$ cat config.mk
export PLATFORM = asap7
export DESIGN_NAME = slave_bus_router_flat
export DESIGN_NICKNAME = d
export VERILOG_FILES = /design/src/rtl/slave_bus_router_if.sv /design/src/rtl/slave_bus_router.sv /design/src/flat_wrapper.sv
export SDC_FILE = /design/constraint.sdc
export NUM_CORES = 1
export LEC_CHECK = 0
export BUFFER_PORTS_ARGS = -buffer_cell BUFx4_ASAP7_75t_R
export CAP_MARGIN = 20
export CELL_PAD_IN_SITES_DETAIL_PLACEMENT = 0
export CELL_PAD_IN_SITES_GLOBAL_PLACEMENT = 1
export CORE_ASPECT_RATIO = 0.8
export CORE_MARGIN = 1
export CORE_UTILIZATION = 35
export CORNER = BC
export CTS_BUF_LIST = BUFx16f_ASAP7_75t_R
export DETAILED_ROUTE_END_ITERATION = 7
export PLACE_DENSITY = 0.87
export SETUP_SLACK_MARGIN = 40.0
export SKIP_CTS_REPAIR_TIMING = 1
export SLEW_MARGIN = 10
export SYNTH_ARGS = -nofsm -noshare
export SYNTH_HDL_FRONTEND = slang
export SYNTH_SLANG_ARGS = --single-unit
$ cat constraint.sdc
# times in ps, capacitances in fF
create_clock -name clk -period 220 [get_ports clk]
set_input_delay 11 -clock clk [delete_from_list [all_inputs] [get_ports clk]]
set_output_delay 11 -clock clk [all_outputs]
set_load 3 [all_outputs]
$ cat src/rtl/slave_bus_router_if.sv
// Core-side request/response bus and per-slave fan-out bundle for slave_bus_router.
// slave modport is the router's view; master modport is the surrounding system's view.
interface slave_bus_router_if #(
  parameter int NUM_SLAVES = 2,
  parameter int CMD_W      = 4,
  parameter int RES_W      = 32
);
  logic                        m_valid;
  logic                        m_ready;
  logic [29:0]                 m_addr;
  logic                        m_we;
  logic [CMD_W-1:0]            m_cmd;
  logic                        m_rvalid;
  logic [RES_W-1:0]            m_result;
  logic                        m_err;
  logic [NUM_SLAVES-1:0]       s_valid;
  logic [NUM_SLAVES-1:0]       s_ready;
  logic [NUM_SLAVES*30-1:0]    s_addr;
  logic [NUM_SLAVES-1:0]       s_we;
  logic [NUM_SLAVES*CMD_W-1:0] s_cmd;
  logic [NUM_SLAVES-1:0]       s_rvalid;
  logic [NUM_SLAVES*RES_W-1:0] s_result;

  modport slave (
    input  m_valid, m_addr, m_we, m_cmd,
    output m_ready, m_rvalid, m_result, m_err,
    output s_valid, s_addr, s_we, s_cmd,
    input  s_ready, s_rvalid, s_result
  );

  modport master (
    output m_valid, m_addr, m_we, m_cmd,
    input  m_ready, m_rvalid, m_result, m_err,
    input  s_valid, s_addr, s_we, s_cmd,
    output s_ready, s_rvalid, s_result
  );
endinterface

$ cat src/rtl/slave_bus_router.sv
// N-way window-decoded slave router, one outstanding transaction.
// Define SLAVE_TIMEOUT_EN to abort stalled slaves after TIMEOUT_CYCLES.
module slave_bus_router #(
  parameter int NUM_SLAVES = 2,
  parameter int CMD_W      = 4,
  parameter int RES_W      = 32,
  parameter logic [NUM_SLAVES*32-1:0] SLAVE_BASE =
    {32'h0001_0000, 32'h0000_0000},
  parameter logic [NUM_SLAVES*32-1:0] SLAVE_SIZE =
    {32'h0000_1000, 32'h0001_0000},
  parameter int TIMEOUT_CYCLES = 255
) (
  input  logic               clk,
  input  logic               rst,
  slave_bus_router_if.slave  bus,
  output logic [7:0]         err_count
);
  localparam int SEL_W = (NUM_SLAVES > 1) ? $clog2(NUM_SLAVES) : 1;

  if (NUM_SLAVES < 1 || NUM_SLAVES > 8 ||
      TIMEOUT_CYCLES < 1 || TIMEOUT_CYCLES > 65535) begin : g_bad_cfg
    $error("slave_bus_router: bad configuration");
  end

  typedef enum logic [1:0] {IDLE, REQ, RESP, ERR} state_e;

  state_e           state_q, state_d;
  logic [29:0]      addr_q, addr_d;
  logic             we_q, we_d;
  logic [CMD_W-1:0] cmd_q, cmd_d;
  logic [SEL_W-1:0] sel_q, sel_d;
  logic             m_rvalid_q, m_rvalid_d;
  logic             m_err_q, m_err_d;
  logic [RES_W-1:0] m_result_q, m_result_d;
  logic [7:0]       err_cnt_q, err_cnt_d;

  logic             hit;
  logic [SEL_W-1:0] hit_idx;
  logic [29:0]      hit_local;
  logic             tmo_hit;

  function automatic logic [29:0] win_mask(input int i);
    logic [31:0] w;
    w = (SLAVE_SIZE[i*32 +: 32] >> 2) - 32'd1;
    return w[29:0];
  endfunction

  // Descending scan so the lowest matching window wins.
  always_comb begin
    hit       = 1'b0;
    hit_idx   = '0;
    hit_local = '0;
    for (int i = NUM_SLAVES - 1; i >= 0; i--) begin
      if ((bus.m_addr & ~win_mask(i)) ==
          (SLAVE_BASE[i*32+2 +: 30] & ~win_mask(i))) begin
        hit       = 1'b1;
        hit_idx   = SEL_W'(i);
        hit_local = bus.m_addr & win_mask(i);
      end
    end
  end

`ifdef SLAVE_TIMEOUT_EN
  logic [15:0] tmo_q, tmo_d;
  assign tmo_hit = (tmo_q == 16'(TIMEOUT_CYCLES));
`else
  assign tmo_hit = 1'b0;
`endif

  always_comb begin
    state_d    = state_q;
    addr_d     = addr_q;
    we_d       = we_q;
    cmd_d      = cmd_q;
    sel_d      = sel_q;
    m_rvalid_d = 1'b0;
    m_err_d    = 1'b0;
    m_result_d = m_result_q;
    err_cnt_d  = err_cnt_q;
`ifdef SLAVE_TIMEOUT_EN
    tmo_d = (state_q == REQ || state_q == RESP) ? tmo_q + 16'd1 : tmo_q;
`endif
    unique case (state_q)
      IDLE: begin
        if (bus.m_valid) begin
          addr_d = hit_local;
          we_d   = bus.m_we;
          cmd_d  = bus.m_cmd;
          sel_d  = hit_idx;
          if (hit) begin
            state_d = REQ;
`ifdef SLAVE_TIMEOUT_EN
            tmo_d = '0;
`endif
          end else begin
            state_d    = ERR;
            m_rvalid_d = 1'b1;
            m_err_d    = 1'b1;
            m_result_d = '0;
            if (err_cnt_q != 8'hFF) err_cnt_d = err_cnt_q + 8'd1;
          end
        end
      end
      REQ: begin
        if (bus.s_ready[sel_q]) begin
          state_d = RESP;
        end else if (tmo_hit) begin
          state_d    = IDLE;
          m_rvalid_d = 1'b1;
          m_err_d    = 1'b1;
          m_result_d = '0;
          if (err_cnt_q != 8'hFF) err_cnt_d = err_cnt_q + 8'd1;
        end
      end
      RESP: begin
        if (bus.s_rvalid[sel_q]) begin
          state_d    = IDLE;
          m_rvalid_d = 1'b1;
          m_result_d = bus.s_result[sel_q*RES_W +: RES_W];
        end else if (tmo_hit) begin
          state_d    = IDLE;
          m_rvalid_d = 1'b1;
          m_err_d    = 1'b1;
          m_result_d = '0;
          if (err_cnt_q != 8'hFF) err_cnt_d = err_cnt_q + 8'd1;
        end
      end
      ERR: state_d = IDLE;
    endcase
  end

  always_ff @(posedge clk) begin
    if (rst) begin
      state_q    <= IDLE;
      addr_q     <= '0;
      we_q       <= 1'b0;
      cmd_q      <= '0;
      sel_q      <= '0;
      m_rvalid_q <= 1'b0;
      m_err_q    <= 1'b0;
      m_result_q <= '0;
      err_cnt_q  <= '0;
`ifdef SLAVE_TIMEOUT_EN
      tmo_q      <= '0;
`endif
    end else begin
      state_q    <= state_d;
      addr_q     <= addr_d;
      we_q       <= we_d;
      cmd_q      <= cmd_d;
      sel_q      <= sel_d;
      m_rvalid_q <= m_rvalid_d;
      m_err_q    <= m_err_d;
      m_result_q <= m_result_d;
      err_cnt_q  <= err_cnt_d;
`ifdef SLAVE_TIMEOUT_EN
      tmo_q      <= tmo_d;
`endif
    end
  end

  // Slave-side outputs come only from latched copies, so they hold during stalls.
  always_comb begin
    bus.s_valid = '0;
    bus.s_addr  = '0;
    bus.s_we    = '0;
    bus.s_cmd   = '0;
    if (state_q == REQ) begin
      bus.s_valid[sel_q]              = 1'b1;
      bus.s_addr[sel_q*30 +: 30]      = addr_q;
      bus.s_we[sel_q]                 = we_q;
      bus.s_cmd[sel_q*CMD_W +: CMD_W] = cmd_q;
    end
  end

  assign bus.m_ready  = (state_q == IDLE);
  assign bus.m_rvalid = m_rvalid_q;
  assign bus.m_err    = m_err_q;
  assign bus.m_result = m_result_q;
  assign err_count    = err_cnt_q;
endmodule
$ cat src/flat_wrapper.sv
// flat-port wrapper written by rule: the top's interface ports become plain ports
module slave_bus_router_flat 
#(
  parameter int NUM_SLAVES = 2,
  parameter int CMD_W      = 4,
  parameter int RES_W      = 32,
  parameter logic [NUM_SLAVES*32-1:0] SLAVE_BASE =
    {32'h0001_0000, 32'h0000_0000},
  parameter logic [NUM_SLAVES*32-1:0] SLAVE_SIZE =
    {32'h0000_1000, 32'h0001_0000},
  parameter int TIMEOUT_CYCLES = 255
)
  (clk, rst, err_count, bus_m_valid, bus_m_addr, bus_m_we, bus_m_cmd, bus_m_ready, bus_m_rvalid, bus_m_result, bus_m_err, bus_s_valid, bus_s_addr, bus_s_we, bus_s_cmd, bus_s_ready, bus_s_rvalid, bus_s_result);
  slave_bus_router_if #(.NUM_SLAVES(NUM_SLAVES), .CMD_W(CMD_W), .RES_W(RES_W)) bus_i ();
  input  logic clk;
  input  logic rst;
  output logic [7:0] err_count;
  input wire logic [$bits(bus_i.m_valid)-1:0] bus_m_valid;
  input wire logic [$bits(bus_i.m_addr)-1:0] bus_m_addr;
  input wire logic [$bits(bus_i.m_we)-1:0] bus_m_we;
  input wire logic [$bits(bus_i.m_cmd)-1:0] bus_m_cmd;
  output wire logic [$bits(bus_i.m_ready)-1:0] bus_m_ready;
  output wire logic [$bits(bus_i.m_rvalid)-1:0] bus_m_rvalid;
  output wire logic [$bits(bus_i.m_result)-1:0] bus_m_result;
  output wire logic [$bits(bus_i.m_err)-1:0] bus_m_err;
  output wire logic [$bits(bus_i.s_valid)-1:0] bus_s_valid;
  output wire logic [$bits(bus_i.s_addr)-1:0] bus_s_addr;
  output wire logic [$bits(bus_i.s_we)-1:0] bus_s_we;
  output wire logic [$bits(bus_i.s_cmd)-1:0] bus_s_cmd;
  input wire logic [$bits(bus_i.s_ready)-1:0] bus_s_ready;
  input wire logic [$bits(bus_i.s_rvalid)-1:0] bus_s_rvalid;
  input wire logic [$bits(bus_i.s_result)-1:0] bus_s_result;
  assign bus_i.m_valid = bus_m_valid;
  assign bus_i.m_addr = bus_m_addr;
  assign bus_i.m_we = bus_m_we;
  assign bus_i.m_cmd = bus_m_cmd;
  assign bus_m_ready = bus_i.m_ready;
  assign bus_m_rvalid = bus_i.m_rvalid;
  assign bus_m_result = bus_i.m_result;
  assign bus_m_err = bus_i.m_err;
  assign bus_s_valid = bus_i.s_valid;
  assign bus_s_addr = bus_i.s_addr;
  assign bus_s_we = bus_i.s_we;
  assign bus_s_cmd = bus_i.s_cmd;
  assign bus_i.s_ready = bus_s_ready;
  assign bus_i.s_rvalid = bus_s_rvalid;
  assign bus_i.s_result = bus_s_result;
  slave_bus_router #(.NUM_SLAVES(NUM_SLAVES), .CMD_W(CMD_W), .RES_W(RES_W), .SLAVE_BASE(SLAVE_BASE), .SLAVE_SIZE(SLAVE_SIZE), .TIMEOUT_CYCLES(TIMEOUT_CYCLES)) u_core (.clk(clk), .rst(rst), .bus(bus_i), .err_count(err_count));
endmodule
; Word level (Yosys, flattened, before mapping)
; Index checks and enable logic that the tools add are counted.
[classes]
add_sub_neg = 3
multipliers = 1
div = 0
n_lt_le_gt_ge = 2
eq_ne = 9
shift = 5
mux = 28
n_bitwise = 5
reduce_logical = 9
[op_table]
columns = operator, count
row1 = 32-bit two-way mux, 3
row2 = 32-bit one-hot mux with 2 select lines, 1
row3 = 64-bit by 7-bit variable part select with 32-bit output, 1
row4 = 60-bit AND, 1
row5 = 60-bit two-way mux, 1
row6 = 30-bit by 34-bit variable shift with 60-bit output (first input constant), 1
row7 = 30-bit by 34-bit variable part select with 60-bit output, 1
row8 = 3-bit negator with 34-bit output, 1
row9 = 6-bit negator with 34-bit output, 1
row10 = 4-bit by 34-bit variable shift with 8-bit output (first input constant), 1
row11 = 4-bit by 34-bit variable part select with 8-bit output, 1
row12 = 30-bit zero test, 1
row13 = 30-bit two-way mux, 1
row14 = 20-bit by 5-bit equality test with 1-bit output (second input constant), 1
row15 = 2-bit two-way mux, 6
row16 = 1-bit two-way mux, 11
row17 = 10-bit two-way mux, 1
row18 = 8-bit by 1-bit adder with 8-bit output (second input constant), 1
row19 = 8-bit AND, 1
row20 = 8-bit two-way mux, 1
row21 = 8-bit != test (second input constant), 1
row22 = 2-bit one-hot mux with 4 select lines, 1
row23 = 4-bit AND reduction, 2
row24 = 1-bit by 4-bit multiplier with 5-bit output (second input constant), 1
row25 = 16 further kinds, 20
[totals]
regBits = 80
latchBits = 0
mem_bits_rw = 0
romBits = 0
in_bits = 106
output_inout_bits = 115
word_cells = 71
n_memories = 0

; Logic depth before layout (Yosys ltp)
; Gate-level depths: netlist of the first run.
[logic_depth]
depth_word = 6
ltp_mapped = 8
mapped_depth_nobuf = 6

; Least setup slack after synthesis of the first run
; OpenSTA, ideal clock, no wires.
[synth_path]
kind = register to register
from = register u_core.state_q[1]
to = register u_core.m_result_q[0], in the netlist u_core.bus.m_result[0]
setup_ps = 15.1
arrival_ps = 172.0
required_ps = 204.9
slack_ps = 33.0
stages_incl_launch_ff = 9
n_path_buf = 2
period_less_slack_ps = 187.0
cell_sequence = DFFHQNx1 -> NAND2x2 -> INVx2 -> NAND2x2 -> AO31x2 -> BUFx6f -> BUFx12f -> AND3x1 -> OA21x2
[synth_via]
elab_chain_cells = 3
elab_cells_between_ends = 8
[synth_rtl]
columns = element, line
row1 = "start, declared", slave_bus_router.sv:27  ; state_e state_q, state_d;
row2 = "start signal, assigned", slave_bus_router.sv:147  ; state_q <= state_d;
row3 = 2-bit zero test (*), --
row4 = via bus_m_ready, flat_wrapper.sv:22  ; output wire logic [$bits(bus_i.m_ready)-1:0] bus_m_ready;
row5 = 2-bit != test (no line) or 2-bit nonzero test (tied branches), --
row6 = 4-bit AND reduction (no line), --
row7 = "end signal, assigned", slave_bus_router.sv:154  ; m_result_q <= m_result_d;
row8 = "end, declared", slave_bus_router.sv:34  ; logic [RES_W-1:0] m_result_q, m_result_d;
; Mark *: on every way through the listed nets, which the timed path passes. The rest lies on a longest branch.
; A chain may end at the register's enable or synchronous reset.

; Worst setup path after layout of the first run
[layout_path]
from = register u_core.state_q[0]
to = output bus_s_addr[31]
[layout_via]
elab_chain_cells = 2
[layout_rtl]
columns = element, line
row1 = 2-bit by 1-bit equality test with 1-bit output, slave_bus_router.sv:168  ; if (state_q == REQ) begin
row2 = 60-bit two-way mux, slave_bus_router.sv:168
row3 = "end, declared", flat_wrapper.sv:27  ; output wire logic [$bits(bus_i.s_addr)-1:0] bus_s_addr;
; Every way passes these cells.

==> metrics.txt, run 1 <==
R2R Path Start u_core.sel_q; commonest cells in the netlist DFFHQNx1, BUFx2, INVx1; Die Span Y between 10 and 15 um; f_max 4880 MHz; Worst Setup Path Type flip-flop to output pin; Max H-tree Level 3; asr flop ratio synth 0; Seq/Total Area, Yosys 0.329; GP Congestion 0.544; xor/xnor share of the synthesized area 0; hold path endpoint u_core.err_count[0]; min-delay src rst; n_diodes 0; Simple-Gate Fraction of Synth Area 0.331; adder-cell share of the synthesized area 0; crit path launch type flip-flop; Place WS roughly 27 ps; Die Area about 220 um^2; outcome completed; crit path max fanout 5; pin count of the biggest net entering global routing 38; Synth Cell Area 56.6 um^2; fraction of layout cells with a size suffix above 1 0.543; # nets final slightly above 800; Remaining DRCs 0; CP Capture Type output pin; worst hold path depth 3; Final setup violation count 0; PD cells 24500 nW/um^2; Top FF cell, synth DFFHQNx1; top-count cell post-synth DFFHQNx1; Slew Viols, Final 0; Tcrit/Tclk final 0.931; clock skew 2.55 ps; M3 routed WL 784 um; CTS tree built; Rows 41; area grow syn2layout 52.2%; IO Port Bufs 188; M4 wire len 198 um; clk buf depth 2; Synth top area share 0.329; vias in the first global route about 4800; reg2reg setup slack 24 ps; worst IR drop on VDD 0.00953 V; Yosys reg bits 64; gr ovfl total 0; RSZ-0062 raised after global routing true; Initial Util 0.362; Avg WL per Cell 2.13 um; Reg clk slew, reported paths 8 ps; first-pass GRT wire length 2.31 mm; Tmin final 205 ps; Post-Route Utilization 0.550; maxcap violations 0; Distinct cells, synth 32; Tightest Pin Transition around 68 ps; crit path DAT 194 ps; CTS Root Buffer Type BUFx16f; Hold Violations, Final 0; Mapped Avg Cell Area 0.115 um^2; Die W between 15 and 20 um; Synth Instances between 400 and 500; total CTS buffers 9; dpl hpwl 1.18 mm; antenna-violating nets left 0; CTS Sinks 64; wl on M2 ~630 um; biggest area consumer among synthesized cells DFFHQNx1; Worst-Skew Late Latency 37 ps; Ports 221; largest family of logic cells by synthesized area simple AND/OR/NAND/NOR gates; post-route worst setup slack 15.1 ps; initial DRC count 108; vias per std cell 6.50; Fillers around 830; post-synthesis compound-gate area fraction 0.195; total wire length 1.72 mm; Synth Warn # 1; Core Footprint 157 um^2; r2r endpoint u_core.bus.m_result[11]; LEAKAGE approximately 64 nW; Pre-antenna DRT Iters 4; worst rel slew slack 0.786; Total GRT Usage 0.0820; worst r2r path cells 8; worst hold path type primary input to flip-flop; synth top area cells DFFHQNx1, BUFx2, NOR2x1; vias post-DR 5241; WP data required 209 ps
-- metal layers --
metal  GRT usage  up-vias  part of all wire
M1             -     2049                 -
M4        0.0460      127              0.12
M2         0.173     2687              0.37
M3         0.150      378              0.46
M5        0.0365        0             0.061
M6             0        0                 0
M7             0        -                 0
-- layout make-up --
class	instances	area, um^2	share of cell area
Clock buffer	9	2.89	0.0335
Clock inverter	6	0.350	0.00406
Inverter	52	2.43	0.0282
Multi-Input combinational cell	306	30.6	0.355
Sequential cell	64	18.7	0.217
Tap cell	82	2.39	0.0277
Tie cell	32	1.40	0.0162
Timing Repair Buffer	255	27.4	0.318
-- worst max-delay path by stage --
| stage | slack [ps] | startpoint | cells past startpoint | end |
|---|---|---|---|---|
| after CTS | -4 | u_core.state_q[1] | 5 | bus_s_addr[37] |
| after detailed placement | 27 | u_core.state_q[1] | 7 | u_core.addr_q[3] |
| after floorplan | 33 | u_core.state_q[1] | 8 | u_core.bus.m_result[0] |
| final | 15 | u_core.state_q[0] | 6 | bus_s_addr[31] |
| after global placement | 33 | u_core.state_q[1] | 7 | u_core.addr_q[8] |
| after global routing | 10 | u_core.state_q[0] | 6 | bus_s_addr[38] |
-- registers in the layout (all words and copies together), names as in the netlist --
register / cells
u_core.bus.m_result: 32
u_core.addr_q: 14
u_core.bus.m_err: 1
u_core.sel_q: 1
u_core.state_q: 2
u_core.cmd_q: 4
u_core.err_count: 8
u_core.bus.m_rvalid: 1
u_core.we_q: 1
-- stage by stage --
stage	total power [mW]	instances	area, um^2	TNS, ps	hold WS [ps]
after floorplan	1.21	524	58.1	0	22.1
after global placement	1.35	739	75.4	0	28.9
after detailed placement	1.36	739	75.4	0	29.0
after CTS	1.94	754	78.6	-51.1	-11.7
after global routing	2.17	806	86.2	0	0.535
final	2.11	806	86.2	0	1.48
-- where the power goes --
group	switching (mW)	internal [mW]
combinational	0.445	0.479
clock	0.201	0.379
sequential	0.0565	0.549
-- critical path, stage by stage (launching register included) --
cell and delay (ps):
DFFHQNx1 43, BUFx10 21, OR3x2 27, BUFx6f 17, BUFx4f 17, NOR2x1 8, BUFx4 21
-- placed cells by master, fill, tap and decap left out, types with 3 or more instances in the layout --
master	synthesis	final
BUFx16f	0	9
BUFx2	63	18
BUFx12f	1	4
NOR2x2	2	13
AO21x1	39	39
INVx3	0	6
OR4x1	6	6
BUFx4f	0	19
BUFx3	1	24
OA211x2	16	16
DFFHQNx1	64	62
TIELOx1	1	32
NAND2x1	19	19
AND3x1	37	37
AND2x4	2	3
OR3x1	10	8
BUFx4	0	160
AND4x1	34	34
NOR2x1	46	35
AND2x2	34	34
INVx1	50	49
OA21x2	38	38
AND5x1	4	4
AOI211x1	3	3
OR2x2	3	3
BUFx6f	6	28
-- kinds of logic (layout without fill, tap and decap cells) --
kind of cell / count (synthesis) / count (layout)
and+or+nand+nor: 200 / 201
buffers and inverters: 123 / 322
AOI/OAI and AO/OA: 105 / 105
DFF: 64 / 64
other: 1 / 32
Note: power is estimated with default switching activity, not from simulation.
==> run 2, diff against run 1 <==
- PLACE_DENSITY: 0.87 -> 0.82
==> metrics.txt, run 2 (same netlist as run 1, synthesis figures left out) <==
clk buf depth 2 (unchanged); Fin Setup TNS 0 ps (unchanged); Tmin final 202 ps (-3.03 ps); WP data required 209 ps (about the same); R2R Path Start u_core.state_q[1]; cells along the critical path BUFx3 > OR3x2 > BUFx12f > NOR2x1 > BUFx4; crit path DAT 191 ps (-3 ps); crit path launch type flip-flop; CTS tree built; CP startpoint u_core.state_q[0]; most frequent cells in the layout BUFx4, DFFHQNx1, INVx1; CP Capture Type output pin; Die Span Y 13.4 um (unchanged); Core Footprint 157 um^2 (unchanged); Initial Util 0.362 (unchanged); gr ovfl total 0 (unchanged); Remaining DRCs 0 (unchanged); commonest non-fill, non-tap cell in the layout BUFx4; Slew Viols, Final 0 (unchanged); LEAKAGE 60.6 nW (-5.2%); vias in the first global route 4789 (-0.93%); CTS Root Buffer Type BUFx16f; Ports 221 (unchanged); pin count of the biggest net entering global routing 37 (-2.6%); fraction of layout cells with a size suffix above 1 0.535 (-0.00826); outcome completed; number of flip-flops in the largest register 32 (unchanged); clock skew 2.17 ps (-0.384 ps); total wire length 1.60 mm (-6.8%); Total GRT Usage 0.0840 (+0.00200); Die W 16.2 um (unchanged); total CTS buffers 9 (unchanged); Hold Violations, Final 0 (unchanged); max incr delay on CP 47 ps (+5 ps); CP bufs+invs 3 (-1); CTS Sinks 64 (unchanged); Rows 41 (unchanged); f_max 4950 MHz (+1.5%); Worst path slowest cell DFFHQNx2; Tightest Pin Transition 86.1 ps (+17.6 ps); Finished Cell Area 84.4 um^2 (-2.0%); Final setup violation count 0 (unchanged); first-pass GRT wire length 2.35 mm (+1.8%); worst hold path type primary input to flip-flop; dpl hpwl 1.17 mm (-1.0%); maxcap violations 0 (unchanged); Worst-Skew Late Latency 37 ps (about the same); worst rel slew slack 0.731 (-0.0549); # nets final 812 (-1.7%); Die Area 217 um^2 (unchanged); IO Port Bufs 188 (unchanged); PD cells 24800 nW/um^2 (+1.3%); min-delay src bus_m_cmd[3]; Pre-antenna DRT Iters 4 (unchanged); GP Congestion 0.561 (+3.1%); RSZ-0062 raised after global routing true; antenna-violating nets left 0 (unchanged); area grow syn2layout 49.1%; Reg clk slew, reported paths 8 ps (about the same); n_diodes 0 (unchanged); worst IR drop on VDD 0.00742 V (-22%); CP top delay family buffers and inverters; Worst Setup Path Type flip-flop to output pin; Overall Power 2.09 mW (-0.77%); placed cell area 75.4 um^2 (unchanged); Tcrit/Tclk final 0.917 (-0.0138); vias post-DR 5085 (-3.0%); crit path max fanout 18 (+13); reg2reg setup slack 23 ps (about the same); Max H-tree Level 3 (unchanged); vias per std cell 6.43 (-1.1%); initial DRC count 111 (+2.8%); Avg WL per Cell 2.03 um (-5.0%)
run 2: changes by cell type in the layout (fill, tap and decap cells not counted), moves of 2 or more:
cell / previous run / this run
BUFx2: 18 / 8
BUFx4f: 19 / 2
INVx3: 6 / 2
BUFx3: 24 / 28
BUFx4: 160 / 175
BUFx6f: 28 / 23
INVx2: 2 / 4
run 2: path summary, 6_finish.rpt:
kind                                  end  cells past startpoint
setup / recovery              bus_s_we[1]                      5
hold reg to reg       u_core.err_count[4]                      1
setup reg to reg  u_core.bus.m_result[10]                      8
hold / removal            u_core.cmd_q[3]                      2
run 2: power breakdown:
group / total, mW / internal (mW) / switching [mW]
clock network: 0.569 / 0.376 / 0.193
registers: 0.605 / 0.550 / 0.0555
logic: 0.918 / 0.477 / 0.441
run 2: layout make-up:
class / instances / area, um^2
tap: 82 / 2.39
timing repair buffer: 240 / 25.5
clock buffer: 9 / 2.89
sequential: 64 / 18.7
fill: 833 / 72.2
multi-input combinational: 307 / 30.9
clock inverter: 5 / 0.262
tie: 32 / 1.40
inverter: 52 / 2.39
run 2: metrics by stage:
step	setup slack (ps)	util	hold slack, ps	instances
after floorplan	33.4	-	22.1	524
after global placement	32.7	0.481	29.0	739
after detailed placement	30.3	0.481	29.6	739
after CTS	-8.08	0.502	-10.7	753
after global routing	14.8	0.539	0.0594	791
final	18.2	0.539	1.42	791
run 2: routing by layer:
metal / vias up / wire length [um] / track usage
M4: 127 / 208 / 0.0505
M6: 0 / 0 / 0
M1: 2023 / - / -
M3: 363 / 711 / 0.152
M2: 2570 / 589 / 0.182
M5: 2 / 92 / 0.0308
M7: - / 0 / 0
==> run 3, diff against run 2 <==
- CORE_UTILIZATION: 35 -> 31
- PLACE_DENSITY: 0.82 -> 0.77
- clock period: 220 -> 165 ps (I/O delays scaled with it)
==> metrics.txt, run 3 (same netlist as run 1, synthesis figures left out) <==
PD cells 32700 nW/um^2 (+32%); Die W 17.1 um (+5.5%); clk buf depth 2 (unchanged); worst IR drop on VDD 0.0106 V (+43%); Fin Setup TNS -2543 ps (-2543 ps); gr ovfl total 0 (unchanged); Slew Viols, Final 0 (unchanged); Initial Util 0.316 (-0.0452); first-pass GRT wire length 2.41 mm (+2.8%); worst rel slew slack 0.730 (-0.00138); total wire length 1.62 mm (+0.87%); RSZ-0062 raised after global routing true; Die Area 241 um^2 (+11%); # nets final 840 (+3.4%); vias post-DR 5194 (+2.1%); Tcrit/Tclk final 1.21; most frequent cells in the layout BUFx4, DFFHQNx1, BUFx6f; final cell count without fillers 827 (+4.6%); Final setup violation count 97 (+97); initial DRC count 66 (-41%); Worst-Skew Late Latency 38 ps (about the same); failing checks negative setup slack; number of flip-flops in the largest register 32 (unchanged); f_max 5020 MHz; Finished Cell Area 91.4 um^2 (+8.2%); pin count of the biggest net entering global routing 35 (-5.4%); crit path launch type flip-flop; area grow syn2layout 61.3%; Ports 221 (unchanged); crit path max fanout 7 (-11); Hold Violations, Final 0 (unchanged); Fillers 873 (+4.8%); Core Footprint 179 um^2 (+14%); Worst Setup Path Type flip-flop to output pin; clock skew 3.46 ps (+1.29 ps); worst hold path type primary input to flip-flop; fraction of layout cells with a size suffix above 1 0.602 (+0.0676); Reg clk slew, reported paths 8 ps (about the same); placed cells 771 (+4.3%); vias in the first global route 4914 (+2.6%); cells along the critical path INVx2 > BUFx6f > OR3x2 > BUFx6f > NOR2x2 > BUFx6f; dpl hpwl 1.24 mm (+6.0%); IO Port Bufs 188 (unchanged); CTS Sinks 64 (unchanged); Pre-antenna DRT Iters 4 (unchanged); Avg WL per Cell 1.95 um (-3.5%); WP data required 157 ps (-52 ps); Worst path slowest cell DFFHQNx2; Rows 44 (+7.3%); Tmin final 199 ps; register area 18.7 um^2 (about the same); crit-path most repeated cell BUFx6f; commonest non-fill, non-tap cell in the layout BUFx4; CTS tree built; LEAKAGE 67.7 nW (+12%); Tightest Pin Transition 86.5 ps (+0.440 ps); Place WS -14.5 ps (-44.7 ps); Die Span Y 14.1 um (+5.3%); Overall Power 2.99 mW (+43%); Max H-tree Level 3 (unchanged); CP bufs+invs 4 (+1); placed cell area 81.3 um^2 (+7.8%); max incr delay on CP 46 ps (-2 ps); vias per std cell 6.28 (-2.3%); CP Capture Type output pin; n_diodes 0 (unchanged); CP top delay family buffers and inverters; area of the multi-input gates 33.0 um^2 (+7.0%); crit path DAT 191 ps (about the same); outcome finished, violations left; GP Congestion 0.547 (-2.4%); total CTS buffers 9 (unchanged); antenna-violating nets left 0 (unchanged); Total GRT Usage 0.0777 (-0.00632); post-route worst setup slack -34.1 ps (-52.2 ps); Remaining DRCs 0 (unchanged); maxcap violations 0 (unchanged); CTS Root Buffer Type BUFx16f
[run 3: metrics by stage]
step | hold slack, ps | utilization
2_1_floorplan | 19.3 | -
3_3_place_gp | 27.3 | 0.454
3_5_place_dp | 27.8 | 0.454
4_1_cts | -13.1 | 0.474
5_1_grt | 1.06 | 0.511
6_report | 2.59 | 0.511
[run 3: report_power, final]
group / total (mW) / switching, mW / internal, mW / leakage (nW)
Sequential: 0.812 / 0.0798 / 0.732 / 10.6
Combinational: 1.33 / 0.631 / 0.697 / 53.6
Clock: 0.848 / 0.285 / 0.563 / 3.51
Total: 2.99 / 0.996 / 1.99 / 67.7
[run 3: area by class of cell]
class,count,share of cell area
well taps,88,0.0281
clock inverters,6,0.00431
multi-input cells,306,0.362
flip-flops and latches,64,0.205
repair buffers,269,0.324
clock buffers,10,0.0351
tie cells,32,0.0153
inverters,52,0.0273
[run 3: routing by layer]
layer | wire (um) | global-route usage | part of all wire | vias to the layer above
M1 | - | - | - | 2078
M2 | 603 | 0.163 | 0.37 | 2612
M3 | 746 | 0.141 | 0.46 | 362
M4 | 157 | 0.0390 | 0.097 | 142
M5 | 109 | 0.0397 | 0.067 | 0
M7 | 0 | 0 | 0 | -
M6 | 0 | 0 | 0 | 0
[run 3: final timing paths]
| kind | from | end | slack (ps) | depth (start not counted) |
|---|---|---|---|---|
| worst max-delay path | u_core.sel_q | bus_s_addr[13] | -34 | 6 |
| worst min-delay path | rst | u_core.err_count[0] | 3 | 3 |
| worst min register to register | u_core.err_count[7] | u_core.err_count[7] | 48 | 2 |
| worst max register to register | u_core.state_q[1] | u_core.addr_q[8] | -33 | 8 |
[run 3: worst min-delay path, stage by stage]
cell	delay, ps
BUFx2	10
BUFx4	21
AOI211x1	9
